===== src/rtl/multicycle_control.sv =====
// Moore control FSM for the shared-memory multicycle RISC-V datapath (R-type, lw, sw, beq),
// with a memory-ready handshake, a retired-instruction counter and a sticky illegal-opcode halt.
module multicycle_control #(
  parameter int unsigned CNT_W = 32
) (
  input  logic             clk,
  input  logic             rst_n,
  input  logic [6:0]       op,
  input  logic             Zero,
  input  logic             mem_ready,
  output logic             PCWrite,
  output logic             AdrSrc,
  output logic             IRWrite,
  output logic             MemWrite,
  output logic             RegWrite,
  output logic [1:0]       ResultSrc,
  output logic [1:0]       ALUSrcA,
  output logic [1:0]       ALUSrcB,
  output logic [1:0]       ALUOp,
  output logic             illegal,
  output logic [3:0]       state,
  output logic [CNT_W-1:0] instret
);

  localparam logic [6:0] OP_R   = 7'b0110011;
  localparam logic [6:0] OP_LW  = 7'b0000011;
  localparam logic [6:0] OP_SW  = 7'b0100011;
  localparam logic [6:0] OP_BEQ = 7'b1100011;

  typedef enum logic [3:0] {
    S_FETCH    = 4'd0,
    S_DECODE   = 4'd1,
    S_MEMADR   = 4'd2,
    S_MEMREAD  = 4'd3,
    S_MEMWB    = 4'd4,
    S_MEMWRITE = 4'd5,
    S_EXECUTER = 4'd6,
    S_ALUWB    = 4'd7,
    S_BEQ      = 4'd8,
    S_HALT     = 4'd9
  } state_t;

  state_t           state_q, state_d;
  logic [CNT_W-1:0] instret_q;
  logic             illegal_q;
  logic             retire;
  logic             pc_update;
  logic             branch;

  always_comb begin
    state_d = state_q;
    case (state_q)
      S_FETCH:    if (mem_ready) state_d = S_DECODE;
      S_DECODE: begin
        case (op)
          OP_LW, OP_SW: state_d = S_MEMADR;
          OP_R:         state_d = S_EXECUTER;
          OP_BEQ:       state_d = S_BEQ;
          default:      state_d = S_HALT;
        endcase
      end
      S_MEMADR:   state_d = (op == OP_SW) ? S_MEMWRITE : S_MEMREAD;
      S_MEMREAD:  if (mem_ready) state_d = S_MEMWB;
      S_MEMWB:    state_d = S_FETCH;
      S_MEMWRITE: if (mem_ready) state_d = S_FETCH;
      S_EXECUTER: state_d = S_ALUWB;
      S_ALUWB:    state_d = S_FETCH;
      S_BEQ:      state_d = S_FETCH;
      S_HALT:     state_d = S_HALT;
      default:    state_d = S_FETCH;
    endcase
  end

  // An instruction retires on the edge that leaves its final state.
  assign retire = (state_q == S_MEMWB) || (state_q == S_ALUWB) || (state_q == S_BEQ) ||
                  ((state_q == S_MEMWRITE) && mem_ready);

  always_ff @(posedge clk or negedge rst_n) begin
    if (!rst_n) begin
      state_q   <= S_FETCH;
      instret_q <= '0;
      illegal_q <= 1'b0;
    end else begin
      state_q <= state_d;
      if (retire) instret_q <= instret_q + CNT_W'(1);
      if (state_d == S_HALT) illegal_q <= 1'b1;
    end
  end

  always_comb begin
    pc_update = 1'b0;
    branch    = 1'b0;
    AdrSrc    = 1'b0;
    IRWrite   = 1'b0;
    MemWrite  = 1'b0;
    RegWrite  = 1'b0;
    ResultSrc = 2'b00;
    ALUSrcA   = 2'b00;
    ALUSrcB   = 2'b00;
    ALUOp     = 2'b00;
    case (state_q)
      S_FETCH: begin
        ALUSrcB   = 2'b10;
        ResultSrc = 2'b10;
        IRWrite   = mem_ready;
        pc_update = mem_ready;
      end
      S_DECODE: begin
        ALUSrcA = 2'b01;
        ALUSrcB = 2'b01;
      end
      S_MEMADR: begin
        ALUSrcA = 2'b10;
        ALUSrcB = 2'b01;
      end
      S_MEMREAD:  AdrSrc = 1'b1;
      S_MEMWB: begin
        ResultSrc = 2'b01;
        RegWrite  = 1'b1;
      end
      S_MEMWRITE: begin
        AdrSrc   = 1'b1;
        MemWrite = 1'b1;
      end
      S_EXECUTER: begin
        ALUSrcA = 2'b10;
        ALUOp   = 2'b10;
      end
      S_ALUWB:    RegWrite = 1'b1;
      S_BEQ: begin
        ALUSrcA = 2'b10;
        ALUOp   = 2'b01;
        branch  = 1'b1;
      end
      default: ;
    endcase
    // Reset forces FETCH asynchronously; the mem_ready-driven enables must still stay low.
    if (!rst_n) begin
      pc_update = 1'b0;
      IRWrite   = 1'b0;
      MemWrite  = 1'b0;
      RegWrite  = 1'b0;
    end
  end

  assign PCWrite = pc_update | (branch & Zero);
  assign illegal = illegal_q;
  assign state   = state_q;
  assign instret = instret_q;

endmodule


===== config.mk =====
export PLATFORM = asap7
export DESIGN_NAME = multicycle_control
export DESIGN_NICKNAME = d
export VERILOG_FILES = /design/src/rtl/multicycle_control.sv
export SDC_FILE = /design/constraint.sdc
export NUM_CORES = 1
export LEC_CHECK = 0
export ABC_AREA = 1
export BUFFER_PORTS_ARGS = -buffer_cell BUFx2_ASAP7_75t_R
export CAP_MARGIN = 20
export CORE_ASPECT_RATIO = 0.7
export CORE_MARGIN = 2.5
export CORE_UTILIZATION = 51
export CORNER = TC
export DETAILED_ROUTE_END_ITERATION = 6
export PLACE_DENSITY = 0.79
export SETUP_SLACK_MARGIN = 30.0
export SYNTH_ARGS = -nofsm -noshare
export SYNTH_HDL_FRONTEND = slang
export SYNTH_SLANG_ARGS = --single-unit

===== constraint.sdc =====
# times in ps, capacitances in fF
create_clock -name clk -period 300 [get_ports clk]
set_input_delay 30 -clock clk [delete_from_list [all_inputs] [get_ports clk]]
set_output_delay 30 -clock clk [all_outputs]
set_load 1 [all_outputs]

After elaboration in Yosys (flattened, before gate mapping):

Index checks and enable logic that the tools add are counted.

* input port bits: 11
* word-level logic and storage cells: 48
* output and inout bits: 50
* register bits after elaboration: 37

* bitwise gates (word level): 2
* reduce and logical (&&, ||, !) cells: 10
* add/sub/neg operators: 1
* eq/ne operators: 14
* multiplexer cells: 18

Operators by type and width (count)
* $add 32x1->32 const B: 1
* $pmux 4 s7: 1
* $eq 4x3->1 const B: 4
* $pmux 2 s2: 4
* $eq 7x6->1 const B: 2
* $eq 4x4->1 const B: 3
* $mux 4: 3
* $pmux 4 s3: 1
* $eq 4x2->1 const B: 2
* $mux 1: 8
* $reduce_or 2->1: 4
* $eq 7x2->1 const B: 1
* $eq 7x7->1 const B: 1
* $eq 4x1->1 const B: 1
* $logic_not 4->1: 1
* $logic_or 1x1->1: 3
* $mux 3: 1
* $reduce_or 3->1: 1
* $and 1x1->1: 1
* $logic_and 1x1->1: 1
* $or 1x1->1: 1

Depth between registers and ports, before layout:

Gate-level depths: netlist of the first run.

* depth after elaboration: 5
* gate-level depth with buffers: 10
* depth with buffers taken out: 9

Worst setup path after synthesis of the first run:

OpenSTA, ideal clock, no wires.

* path type: reg-to-reg
* start point: reg state_q[3] (netlist: state[3])
* end point: reg instret_q[2] (netlist: instret[2])
* data required time: 274.1 ps
* arrival: 274.9 ps
* setup time: 25.9 ps
* path slack: -0.8 ps
* path buffers: 1
* period minus slack after synthesis: 300.8 ps
* stages on the path, launching flop included: 10
* cells stage by stage: DFFASRHQNx1 > INVx5 > NOR2x2 > NAND2x1 > NOR2x2 > NOR2x2 > BUFx6f > NOR2x2 > NAND2x2 > XOR2x1

* longest elaborated chain between the ends: 4
* elaborated cells between the ends (all ways): 8
* classes of those cells: 4 x eq/ne; 4 x reduce/logical

RTL lines
* start: declaration: RTL line 43 `state_t state_q, state_d;`
* start signal: assignment: RTL line 84 `state_q <= state_d;`
* $eq 4x3->1: RTL line 75 `assign retire = (state_q == S_MEMWB) || (state_q == S_ALUWB) || (state_q == S_BEQ) ||`
* $logic_or 1x1->1 (2 in a row): RTL line 75
* $logic_or 1x1->1 *: RTL line 75
* end signal: assignment: RTL line 85 `if (retire) instret_q <= instret_q + CNT_W'(1);`
* end: declaration: RTL line 44 `logic [CNT_W-1:0] instret_q;`

Every way passes the cells marked *; elsewhere a longest branch is shown, timed or not.
A chain may end at the register's enable or synchronous reset.

Final worst setup path of the first run:

* start point: reg state_q[2] (netlist: state[2])
* end point: reg instret_q[17] (netlist: instret[17])

Same word-level chain as after synthesis.

==> results of run 1 <==
==> worst max-delay path, delay by kind of cell, from the launching register on <==
kind	cells	cell delay, ps
DFF	1	77
buffers and inverters	3	65
AOI/OAI and AO/OA	2	53
and+or+nand+nor	3	49
xor gates and xnor gates	1	35
==> worst paths after layout <==
check / endpoint / slack (ps) / depth (start not counted)
setup / recovery: instret[17]$_DFFE_PN0P_ / 5 / 9
hold / removal: instret[24]$_DFFE_PN0P_ / 0.3 / 2
setup reg to reg: instret[17]$_DFFE_PN0P_ / 5 / 9
hold reg to reg: illegal$_DFFE_PN0P_ / 54 / 1
max in group asynchronous: state[2]$_DFF_PN0_ / 259 / 2
min in group clk: state[2]$_DFF_PN0_ / 11 / 4
==> metal layers <==
metal,global-route usage [%],up-vias,part of all wire [%]
M1,-,1160,-
M5,1.69,0,3.8
M6,0,0,0
M3,10.2,184,48
M2,11.7,1581,36
M7,0,-,0
M4,2.91,45,12
==> cells in the final DEF, fill, tap and decap left out, types with 6 or more instances in the layout <==
| master | count |
|---|---|
| INVx1 | 43 |
| BUFx2 | 62 |
| XOR2x2 | 19 |
| NOR3x1 | 6 |
| NOR2x1 | 50 |
| AND2x2 | 11 |
| NAND2x2 | 10 |
| AND3x1 | 7 |
| AOI21x1 | 11 |
| NAND2x1 | 38 |
| AO21x1 | 8 |
| OA21x2 | 6 |
| NOR2x2 | 10 |
| BUFx6f | 8 |
| BUFx3 | 39 |
| OAI21x1 | 11 |
| TIEHIx1 | 37 |
| DFFASRHQNx1 | 37 |
==> power by group through the flow <==
stage | sequential (mW) | clock, mW | combinational [mW]
after detailed placement | 0.155 | 0 | 0.253
after floorplan | 0.157 | 0 | 0.182
after global routing | 0.150 | 0.103 | 0.366
after CTS | 0.148 | 0.0988 | 0.309
final | 0.149 | 0.0977 | 0.349
after global placement | 0.154 | 0 | 0.251
==> Yosys cell counts (all sizes together) (2+ instances only) <==
library cell / instances
BUF: 4
OAI21: 11
AND2: 15
OR2: 2
NAND3: 2
AND4: 2
AOI21: 11
INV: 53
AO21: 8
XOR2: 22
DFFASRHQN: 37
OA21: 6
NOR2: 60
AND3: 8
NOR3: 6
NAND2: 48
OR3: 5
==> kinds of logic (layout without fill, tap and decap cells) <==
family                    after synthesis  count (layout)
other                                   1              37
xor gates and xnor gates               22              22
buffers and inverters                  57             166
AOI/OAI and AO/OA                      37              37
and+or+nand+nor                       149             149
DFF                                    37              37
==> sequential cells by signal, summed over array words and instances (netlist names) <==
signal,flops
state,4
illegal,1
instret,32
==> metrics by stage <==
| step | util (%) | area, um^2 |
|---|---|---|
| 2_1_floorplan | - | 40.8 |
| 3_3_place_gp | 64.9 | 47.3 |
| 3_5_place_dp | 64.9 | 47.3 |
| 4_1_cts | 69.3 | 50.4 |
| 5_1_grt | 72.1 | 52.5 |
| 6_report | 72.1 | 52.5 |
==> timing repair <==
| item | in CTS | in global routing |
|---|---|---|
| setup buffers | 16 | 16 |
| pin swaps | 14 | 9 |
| endpoints found under the setup margin | 40 | 42 |
| resized for setup | 18 | 16 |
| hold endpoints to repair | 0 | 1 |
| hold buffers | 0 | 1 |
==> final cells by class <==
class / count / share of cell area [%]
Tap cell: 52 / 2.89
Sequential cell: 37 / 26.7
Tie cell: 37 / 3.08
Timing Repair Buffer: 105 / 17.2
Inverter: 53 / 5.05
Multi-Input combinational cell: 208 / 43.4
Clock buffer: 8 / 1.61
==> impl_metrics.env, run 1 <==
export IMPL_status="finished, final reports clean"
export IMPL_grt_ovfl_total=0
export IMPL_globalRouteTotalUtil_pct=5.43
export IMPL_cts_tree="done"
export IMPL_wl_m4_um=110
export IMPL_power_leakage_nw=45.4
export IMPL_post_place_cells=459
export IMPL_synth_cell_area_um2=39.0
export IMPL_worst_slew_pin_slew_ps=124
export IMPL_startpoint="state[2]$_DFF_PN0_"
export IMPL_grt_max_degree=38
export IMPL_synth_seq_area_share_pct=36.0
export IMPL_cpMaxStageDelayCell="DFFASRHQNx1"
export IMPL_p_seq_share_pct=25.1
export IMPL_rows=26
export IMPL_critPathMaxStageDelay_ps=77
export IMPL_switching_power_mw=0.243
export IMPL_multi_input_area_um2=22.8
export IMPL_synth_comb_area_leader="simple AND/OR/NAND/NOR gates"
export IMPL_core_um2=72.8
export IMPL_layout_drive_gt1_share_pct=41.5
export IMPL_max_slew_margin_pct=61.4
export IMPL_cts_buffers=5
export IMPL_fill_cells=345
export IMPL_yosysTopAreaCell="DFFASRHQNx1"
export IMPL_avgSynthCellArea_um2=0.129
export IMPL_synthAdderAreaFrac_pct=0
export IMPL_worstHoldPathType="in -> async"
export IMPL_n_antenna_cell=0
export IMPL_holdWs_ps=0.279
export IMPL_syn_to_final_growth_pct=34.6
export IMPL_syn_inst=303
export IMPL_grt_pass1_vias=2679
export IMPL_reg2reg_from="state[2]$_DFF_PN0_"
export IMPL_ir_drop_uv=4400
export IMPL_die_area_um2=190
export IMPL_dr_pass1_iters=4
export IMPL_critical_path_required_ps=339
export IMPL_wirelength_um=921
export IMPL_routedWlPerCell_um=1.84
export IMPL_critical_path_max_fanout=4
export IMPL_critPathLaunchType="register"
export IMPL_hold_viol=0
export IMPL_cts_sinks=37
export IMPL_drt_iter0_drc=69
export IMPL_power_mw=0.596
export IMPL_fp_dieW_um=15.5
export IMPL_remaining_drc_errors=0
export IMPL_final_seq_area_um2=14.0
export IMPL_setup_ws_ps=4.67
export IMPL_grt_pass1_wl_um=1330
export IMPL_yosysTopAreaCellShare_pct=36.0
export IMPL_arrival_ps=334
export IMPL_cp_common_cell="OAI21x1"
export IMPL_crit_type="reg -> reg"
export IMPL_clkLatencyLatePin_ps=54
export IMPL_vias_per_cell=5.94
export IMPL_fmax_ghz=3.39
export IMPL_synth_area_top_cells="DFFASRHQNx1 36%, NOR2x1 12%, NAND2x1 10%, XOR2x2 7.8%, INVx1 5.0%"
export IMPL_layout_nets=458
export IMPL_rsz0062_at_grt="yes"
export IMPL_ant_nets=0
export IMPL_m2_length_um=330
export IMPL_final_cells=500
export IMPL_ys_ff_latch=37
export IMPL_p_clk_share_pct=16.4
export IMPL_p_int_mw=0.352
export IMPL_synth_ff_type="DFFASRHQNx1"
export IMPL_htreeDepth=2
export IMPL_dp_hpwl_um=686
export IMPL_cts_root_buffer="BUFx2"
export IMPL_wl_m3_um=445
export IMPL_pwr_share_comb_pct=58.5
export IMPL_pre_cts_slack_ps=-3.57
export IMPL_synthXorXnorAreaFrac_pct=9.16
export IMPL_gp_congestion=0.595
export IMPL_skew_ps=4.72
export IMPL_clockBufferDepth=2
export IMPL_initial_core_util_pct=53.6
export IMPL_setup_tns_ps=0
export IMPL_synth_async_reset_ratio_pct=100
export IMPL_finalCritPeriodShare_pct=98.4
export IMPL_drv_slew=0
export IMPL_clk_pin_slew_ps=35
export IMPL_dr_total_vias=2970
export IMPL_cp_end_kind="register"
export IMPL_finalCriticalPeriod_ps=295
export IMPL_power_density_nw_per_um2=11300
export IMPL_synth_compound_area_share_pct=10.4
export IMPL_io_pins=61
export IMPL_fp_dieH_um=12.3
export IMPL_worstPathCellList="BUFx6f, INVx4, NOR2x2, NAND2x2, OAI21x1, BUFx3, OAI21x1, NOR3x1, XOR2x2"
export IMPL_synth_cell_types=31
export IMPL_synth_warnings=1
export IMPL_setup_viol=0
export IMPL_io_buffers=60
export IMPL_yosys_area_share_simple_pct=36.5
export IMPL_cap_viol_max_count=0
export IMPL_switching_share_pct=40.9
No activity file was read; power rests on OpenSTA's default activity.
==> run 2, diff against run 1 <==
--- a/config.mk
+++ b/config.mk
@@ -5,15 +5,14 @@
 export SDC_FILE = /design/constraint.sdc
 export NUM_CORES = 1
 export LEC_CHECK = 0
-export ABC_AREA = 1
 export BUFFER_PORTS_ARGS = -buffer_cell BUFx2_ASAP7_75t_R
 export CAP_MARGIN = 20
 export CORE_ASPECT_RATIO = 0.7
 export CORE_MARGIN = 2.5
-export CORE_UTILIZATION = 51
+export CORE_UTILIZATION = 43
 export CORNER = TC
 export DETAILED_ROUTE_END_ITERATION = 6
-export PLACE_DENSITY = 0.79
+export PLACE_DENSITY = 0.7
 export SETUP_SLACK_MARGIN = 30.0
 export SYNTH_ARGS = -nofsm -noshare
 export SYNTH_HDL_FRONTEND = slang
==> run 2 against run 1 <==
  * Utilization shrank 9.7 points
  * Clock skew is essentially flat
  * Sequential power is essentially flat
  * Sequential share of layout area grew 4.3 points
  * Final cell count shrank 16%
  * Combinational power shrank 31%
  * Non-clock buffer count shrank 3
  * Area after synthesis shrank 16%
  * Fmax grew 4.7%
  * Via count shrank 12%
  * Critical path depth shrank 2
  * Worst hold slack gained 11 ps
  * Largest power group unchanged
==> impl_metrics.env, run 2 <==
export IMPL_critical_path_max_fanout=6
export IMPL_critPathLaunchType="register"
export IMPL_synth_warnings=1
export IMPL_skew_ps=4.72
export IMPL_critical_path_required_ps=337
export IMPL_power_leakage_nw=42.8
export IMPL_dr_pass1_iters=4
export IMPL_routedWlPerCell_um=1.94
export IMPL_cts_tree="done"
export IMPL_fp_dieW_um=15.4
export IMPL_finalCriticalPeriod_ps=282
export IMPL_layout_drive_gt1_share_pct=45.1
export IMPL_finalCritPeriodShare_pct=94.0
export IMPL_layout_common_cells="64 x BUFx2, 41 x INVx1, 38 x BUFx3, 37 x DFFASRHQNx1, 37 x TIEHIx1"
export IMPL_syn_inst=226
export IMPL_cts_buffers=5
export IMPL_synth_cell_types=35
export IMPL_synth_cell_area_um2=32.6
export IMPL_worstHoldPathType="in -> async"
export IMPL_cp_end_kind="register"
export IMPL_synth_seq_area_share_pct=43.1
export IMPL_grt_m3_usage_pct=8.74
export IMPL_layout_nets=378
export IMPL_final_area_um2=45.2
export IMPL_rsz0062_at_grt="yes"
export IMPL_m4_usage_pct=2.52
export IMPL_busiest_layer="M2"
export IMPL_synth_async_reset_ratio_pct=100
export IMPL_grt_pass1_wl_um=1200
export IMPL_yosysTopAreaCellShare_pct=43.1
export IMPL_globalRouteTotalUtil_pct=4.86
export IMPL_rows=26
export IMPL_largest_reg_flops=32
export IMPL_synth_most_common_cell="INVx1"
export IMPL_grt_ovfl_total=0
export IMPL_fmax_ghz=3.55
export IMPL_max_slew_margin_pct=63.9
export IMPL_vias_per_cell=6.26
export IMPL_multi_input_area_um2=16.7
export IMPL_dp_hpwl_um=600
export IMPL_htreeDepth=2
export IMPL_synth_ff_type="DFFASRHQNx1"
export IMPL_grt_max_degree=38
export IMPL_setup_tns_ps=0
export IMPL_ant_nets=0
export IMPL_grt_pass1_vias=2301
export IMPL_use_m2_pct=10.9
export IMPL_clockBufferDepth=2
export IMPL_setup_viol=0
export IMPL_cpMaxStageDelayCell="DFFASRHQNx1"
export IMPL_gp_congestion=0.545
export IMPL_status="finished, final reports clean"
export IMPL_cts_sinks=37
export IMPL_n_antenna_cell=0
export IMPL_cap_viol_max_count=0
export IMPL_io_buffers=60
export IMPL_critPathMaxStageDelay_ps=70
export IMPL_fill_cells=390
export IMPL_fp_dieH_um=12.3
export IMPL_clk_pin_slew_ps=33
export IMPL_power_density_nw_per_um2=10800
export IMPL_final_common_cell="BUFx2"
export IMPL_worstPathCellList="BUFx3, XOR2x1, AND3x4, AOI21x1, BUFx6f, OR5x1, XNOR2x2"
export IMPL_ys_ff_latch=37
export IMPL_place_area_um2=40.4
export IMPL_die_area_um2=189
export IMPL_drt_iter0_drc=47
export IMPL_avgSynthCellArea_um2=0.144
export IMPL_yosysTopAreaCell="DFFASRHQNx1"
export IMPL_synth_common_cells="42 x INVx1, 37 x DFFASRHQNx1, 20 x XNOR2x2"
export IMPL_initial_core_util_pct=45.0
export IMPL_ir_drop_uv=3480
export IMPL_crit_type="reg -> reg"
export IMPL_clkLatencyLatePin_ps=53
export IMPL_final_seq_area_um2=14.0
export IMPL_drv_slew=0
export IMPL_hold_viol=0
export IMPL_dr_total_vias=2628
export IMPL_cts_root_buffer="BUFx2"
export IMPL_core_um2=72.4
export IMPL_synth_area_top_cells="DFFASRHQNx1 43%, XNOR2x2 9.8%, INVx1 5.6%, AND3x1 4.8%, XNOR2x1 4.8%"
export IMPL_remaining_drc_errors=0
export IMPL_io_pins=61
export IMPL_wirelength_um=815
export IMPL_worst_slew_pin_slew_ps=116
export IMPL_arrival_ps=319
export IMPL_syn_to_final_growth_pct=38.8
## run 2: worst max-delay path: cells and delay by family, from the launching register on
family	cells	cell delay (ps)
AOI/OAI and AO/OA	1	14
xor gates and xnor gates	2	54
buffers and inverters	2	51
DFF	1	70
and+or+nand+nor	2	78
## run 2: cell type report
type	count	share of cell area [%]
inverters	45	4.64
tie cells	37	3.58
clock buffers	8	1.87
repair buffers	102	18.6
multi-input cells	139	36.9
flip-flops and latches	37	31.0
well taps	52	3.35
## run 2: cells by family (layout without fill, tap and decap cells)
logic type | count (synthesis) | after routing | share of synthesized area, %
AO/OA/AOI/OAI | 21 | 23 | 6.67
XOR/XNOR | 31 | 31 | 15.7
adder cells (fa/ha/maj) | 1 | 1 | 0.403
buffers and inverters | 52 | 155 | 8.24
flip-flops | 37 | 37 | 43.1
other | 1 | 37 | 0.134
AND/OR/NAND/NOR | 83 | 84 | 25.8
## run 2: layer usage
| metal | wire, um | share of wire [%] |
|---|---|---|
| M7 | 0 | 0 |
| M6 | 0 | 0 |
| M5 | 36 | 4.4 |
| M4 | 114 | 14 |
| M3 | 372 | 46 |
| M2 | 292 | 36 |
## run 2: per-stage QoR
stage	utilization [%]	total power, mW	worst slack [ps]	hold slack (ps)	cells
floorplan	-	0.276	19.2	8.84	262
global placement	55.8	0.327	16.6	59.0	379
detailed placement	55.8	0.328	14.4	59.6	379
CTS	59.0	0.453	14.8	11.5	400
global route	62.4	0.505	11.4	10.7	420
finish	62.4	0.487	18.0	11.0	420
## run 2: worst paths after layout
check | endpoint | from | cells past startpoint | slack, ps
max | instret[13]$_DFFE_PN0P_ | state[2]$_DFF_PN0_ | 7 | 18
max in group asynchronous | instret[27]$_DFFE_PN0P_ | rst_n | 2 | 255
min | state[1]$_DFF_PN0_ | rst_n | 2 | 11
max reg2reg | instret[13]$_DFFE_PN0P_ | state[2]$_DFF_PN0_ | 7 | 18
min in group clk | state[2]$_DFF_PN0_ | op[5] | 3 | 16
min reg2reg | instret[29]$_DFFE_PN0P_ | instret[29]$_DFFE_PN0P_ | 1 | 58
## run 2: power by group
part           internal, mW  switching, mW  total (mW)
clock network        0.0480         0.0480      0.0960
logic                 0.131          0.111       0.242
registers             0.140        0.00989       0.150
total                 0.319          0.169       0.487
## run 2: timing repair
action,CTS,global route
gates resized for setup,8,17
pin swaps,10,23
endpoints found under the setup margin,26,35
setup buffers,12,17
hold buffers,0,0
cloned,1,3
==> run 3, diff against run 2 <==
--- a/config.mk
+++ b/config.mk
@@ -5,7 +5,7 @@
 export SDC_FILE = /design/constraint.sdc
 export NUM_CORES = 1
 export LEC_CHECK = 0
-export BUFFER_PORTS_ARGS = -buffer_cell BUFx2_ASAP7_75t_R
+export BUFFER_PORTS_ARGS = -buffer_cell BUFx3_ASAP7_75t_R
 export CAP_MARGIN = 20
 export CORE_ASPECT_RATIO = 0.7
 export CORE_MARGIN = 2.5
==> run 3 against run 2 <==
  * Wire length is 2.1% higher
  * Final cell count rose by 0.24%
  * Fmax increased by 1.4%
  * Sequential cell count unchanged
  * Clock skew shrank 0.18 ps
  * Largest power group unchanged
==> impl_metrics.env, run 3 (synthesis gave the netlist of run 2 again) <==
export IMPL_status="finished, final reports clean"
export IMPL_dr_pass1_iters=3
export IMPL_critPathMaxStageDelay_ps=69
export IMPL_pre_cts_slack_ps=14.0
export IMPL_pwr_share_comb_pct=49.8
export IMPL_final_seq_area_um2=14.0
export IMPL_rsz0062_at_grt="yes"
export IMPL_cp_num_buf_inv=2
export IMPL_drt_iter0_drc=72
export IMPL_fmax_ghz=3.60
export IMPL_cp_end_kind="output port"
export IMPL_rows=26
export IMPL_clk_pin_slew_ps=34
export IMPL_fp_dieH_um=12.3
export IMPL_crit_cells=5
export IMPL_grt_ovfl_total=0
export IMPL_power_leakage_nw=47.3
export IMPL_finalCriticalPeriod_ps=278
export IMPL_cts_buffers=5
export IMPL_gp_congestion=0.538
export IMPL_fill_cells=403
export IMPL_critical_path_max_fanout=2
export IMPL_cts_root_buffer="BUFx2"
export IMPL_grt_pass1_wl_um=1250
export IMPL_p_clk_share_pct=19.8
export IMPL_worstPathCellList="BUFx6f, AND4x1, AND3x1, AO21x1, BUFx3"
export IMPL_p_int_mw=0.319
export IMPL_syn_to_final_growth_pct=43.1
export IMPL_drv_slew=0
export IMPL_grt_max_degree=37
export IMPL_switching_share_pct=35.0
export IMPL_worst_slew_pin_slew_ps=111
export IMPL_setup_tns_ps=0
export IMPL_hold_viol=0
export IMPL_setup_viol=0
export IMPL_rr_worst_depth=5
export IMPL_die_area_um2=189
export IMPL_worstHoldPathType="in -> async"
export IMPL_max_slew_margin_pct=65.4
export IMPL_globalRouteTotalUtil_pct=5.10
export IMPL_switching_power_mw=0.172
export IMPL_remaining_drc_errors=0
export IMPL_path_delay_family="flip-flops"
export IMPL_ant_nets=0
export IMPL_vias_per_cell=6.37
export IMPL_dp_hpwl_um=598
export IMPL_cap_viol_max_count=0
export IMPL_wirelength_um=832
export IMPL_finalCritPeriodShare_pct=92.7
export IMPL_cts_tree="done"
export IMPL_grt_pass1_vias=2387
export IMPL_n_antenna_cell=0
export IMPL_clockBufferDepth=2
export IMPL_critical_path_required_ps=270
export IMPL_layout_common_cells="88 x BUFx3, 41 x INVx1, 37 x DFFASRHQNx1, 37 x TIEHIx1, 20 x XNOR2x2"
export IMPL_htreeDepth=2
export IMPL_io_pins=61
export IMPL_holdWs_ps=12.7
export IMPL_multi_input_area_um2=17.1
export IMPL_ir_drop_uv=3120
export IMPL_layout_nets=379
export IMPL_critPathLaunchType="register"
export IMPL_io_buffers=60
export IMPL_power_density_nw_per_um2=10500
export IMPL_fp_dieW_um=15.4
export IMPL_core_um2=72.4
export IMPL_clkLatencyLatePin_ps=54
export IMPL_largest_reg_flops=32
export IMPL_crit_type="reg -> out"
export IMPL_arrival_ps=248
export IMPL_initial_core_util_pct=45.0
export IMPL_setup_ws_ps=21.9
export IMPL_dr_total_vias=2682
export IMPL_layout_drive_gt1_share_pct=45.3
export IMPL_routedWlPerCell_um=1.98
export IMPL_final_common_cell="BUFx3"
export IMPL_cts_sinks=37
export IMPL_p_seq_share_pct=30.4
export IMPL_skew_ps=4.54
export IMPL_cpMaxStageDelayCell="DFFASRHQNx1"
[run 3: through the flow]
stage	area, um^2	cells	utilization, %	power [mW]
finish	46.6	421	64.4	0.491
global placement	41.4	380	57.1	0.338
floorplan	34.1	262	-	0.276
detailed placement	41.4	380	57.1	0.340
CTS	45.2	414	62.4	0.475
global route	46.6	421	64.4	0.507
[run 3: repair_timing]
action	in CTS	in global routing
setup endpoints to repair	28	26
pin swaps	16	19
gates cloned	4	0
resized for setup	15	15
setup buffers	19	7
endpoints found under the hold margin	1	0
hold buffers	3	0
[run 3: worst min-delay path, stage by stage]
cell,delay (ps)
BUFx2,13
BUFx2,16
BUFx3,19
BUFx2,19
[run 3: final timing paths]
kind | start | end | slack, ps
worst min register to register | instret[29]$_DFFE_PN0P_ | instret[29]$_DFFE_PN0P_ | 58
max in group asynchronous | rst_n | instret[13]$_DFFE_PN0P_ | 227
worst min-delay path | rst_n | instret[31]$_DFFE_PN0P_ | 13
worst max-delay path | state[2]$_DFF_PN0_ | PCWrite | 22
min in group clk | op[5] | state[2]$_DFF_PN0_ | 14
worst max register to register | instret[5]$_DFFE_PN0P_ | instret[29]$_DFFE_PN0P_ | 25
[run 3: power groups by stage]
stage          Combinational (mW)  Sequential, mW  Clock [mW]
2_1_floorplan               0.120           0.156           0
3_3_place_gp                0.182           0.157           0
3_5_place_dp                0.182           0.157           0
4_1_cts                     0.228           0.149      0.0979
5_1_grt                     0.256           0.150       0.102
6_report                    0.244           0.149      0.0974
[run 3: layout make-up]
| type | instances | area share [%] |
|---|---|---|
| timing repair buffer | 102 | 20.3 |
| clock buffer | 8 | 1.81 |
| tie | 37 | 3.47 |
| inverter | 45 | 4.47 |
| multi-input combinational | 140 | 36.6 |
| tap | 52 | 3.25 |
| sequential | 37 | 30.1 |
[run 3: per-layer routing]
layer	track usage, %	wire length, um	vias up
M1	-	-	995
M2	11.6	320	1477
M3	9.00	376	176
M4	2.52	94	34
M5	1.86	40	0
M6	0	0	0
M7	0	0	-
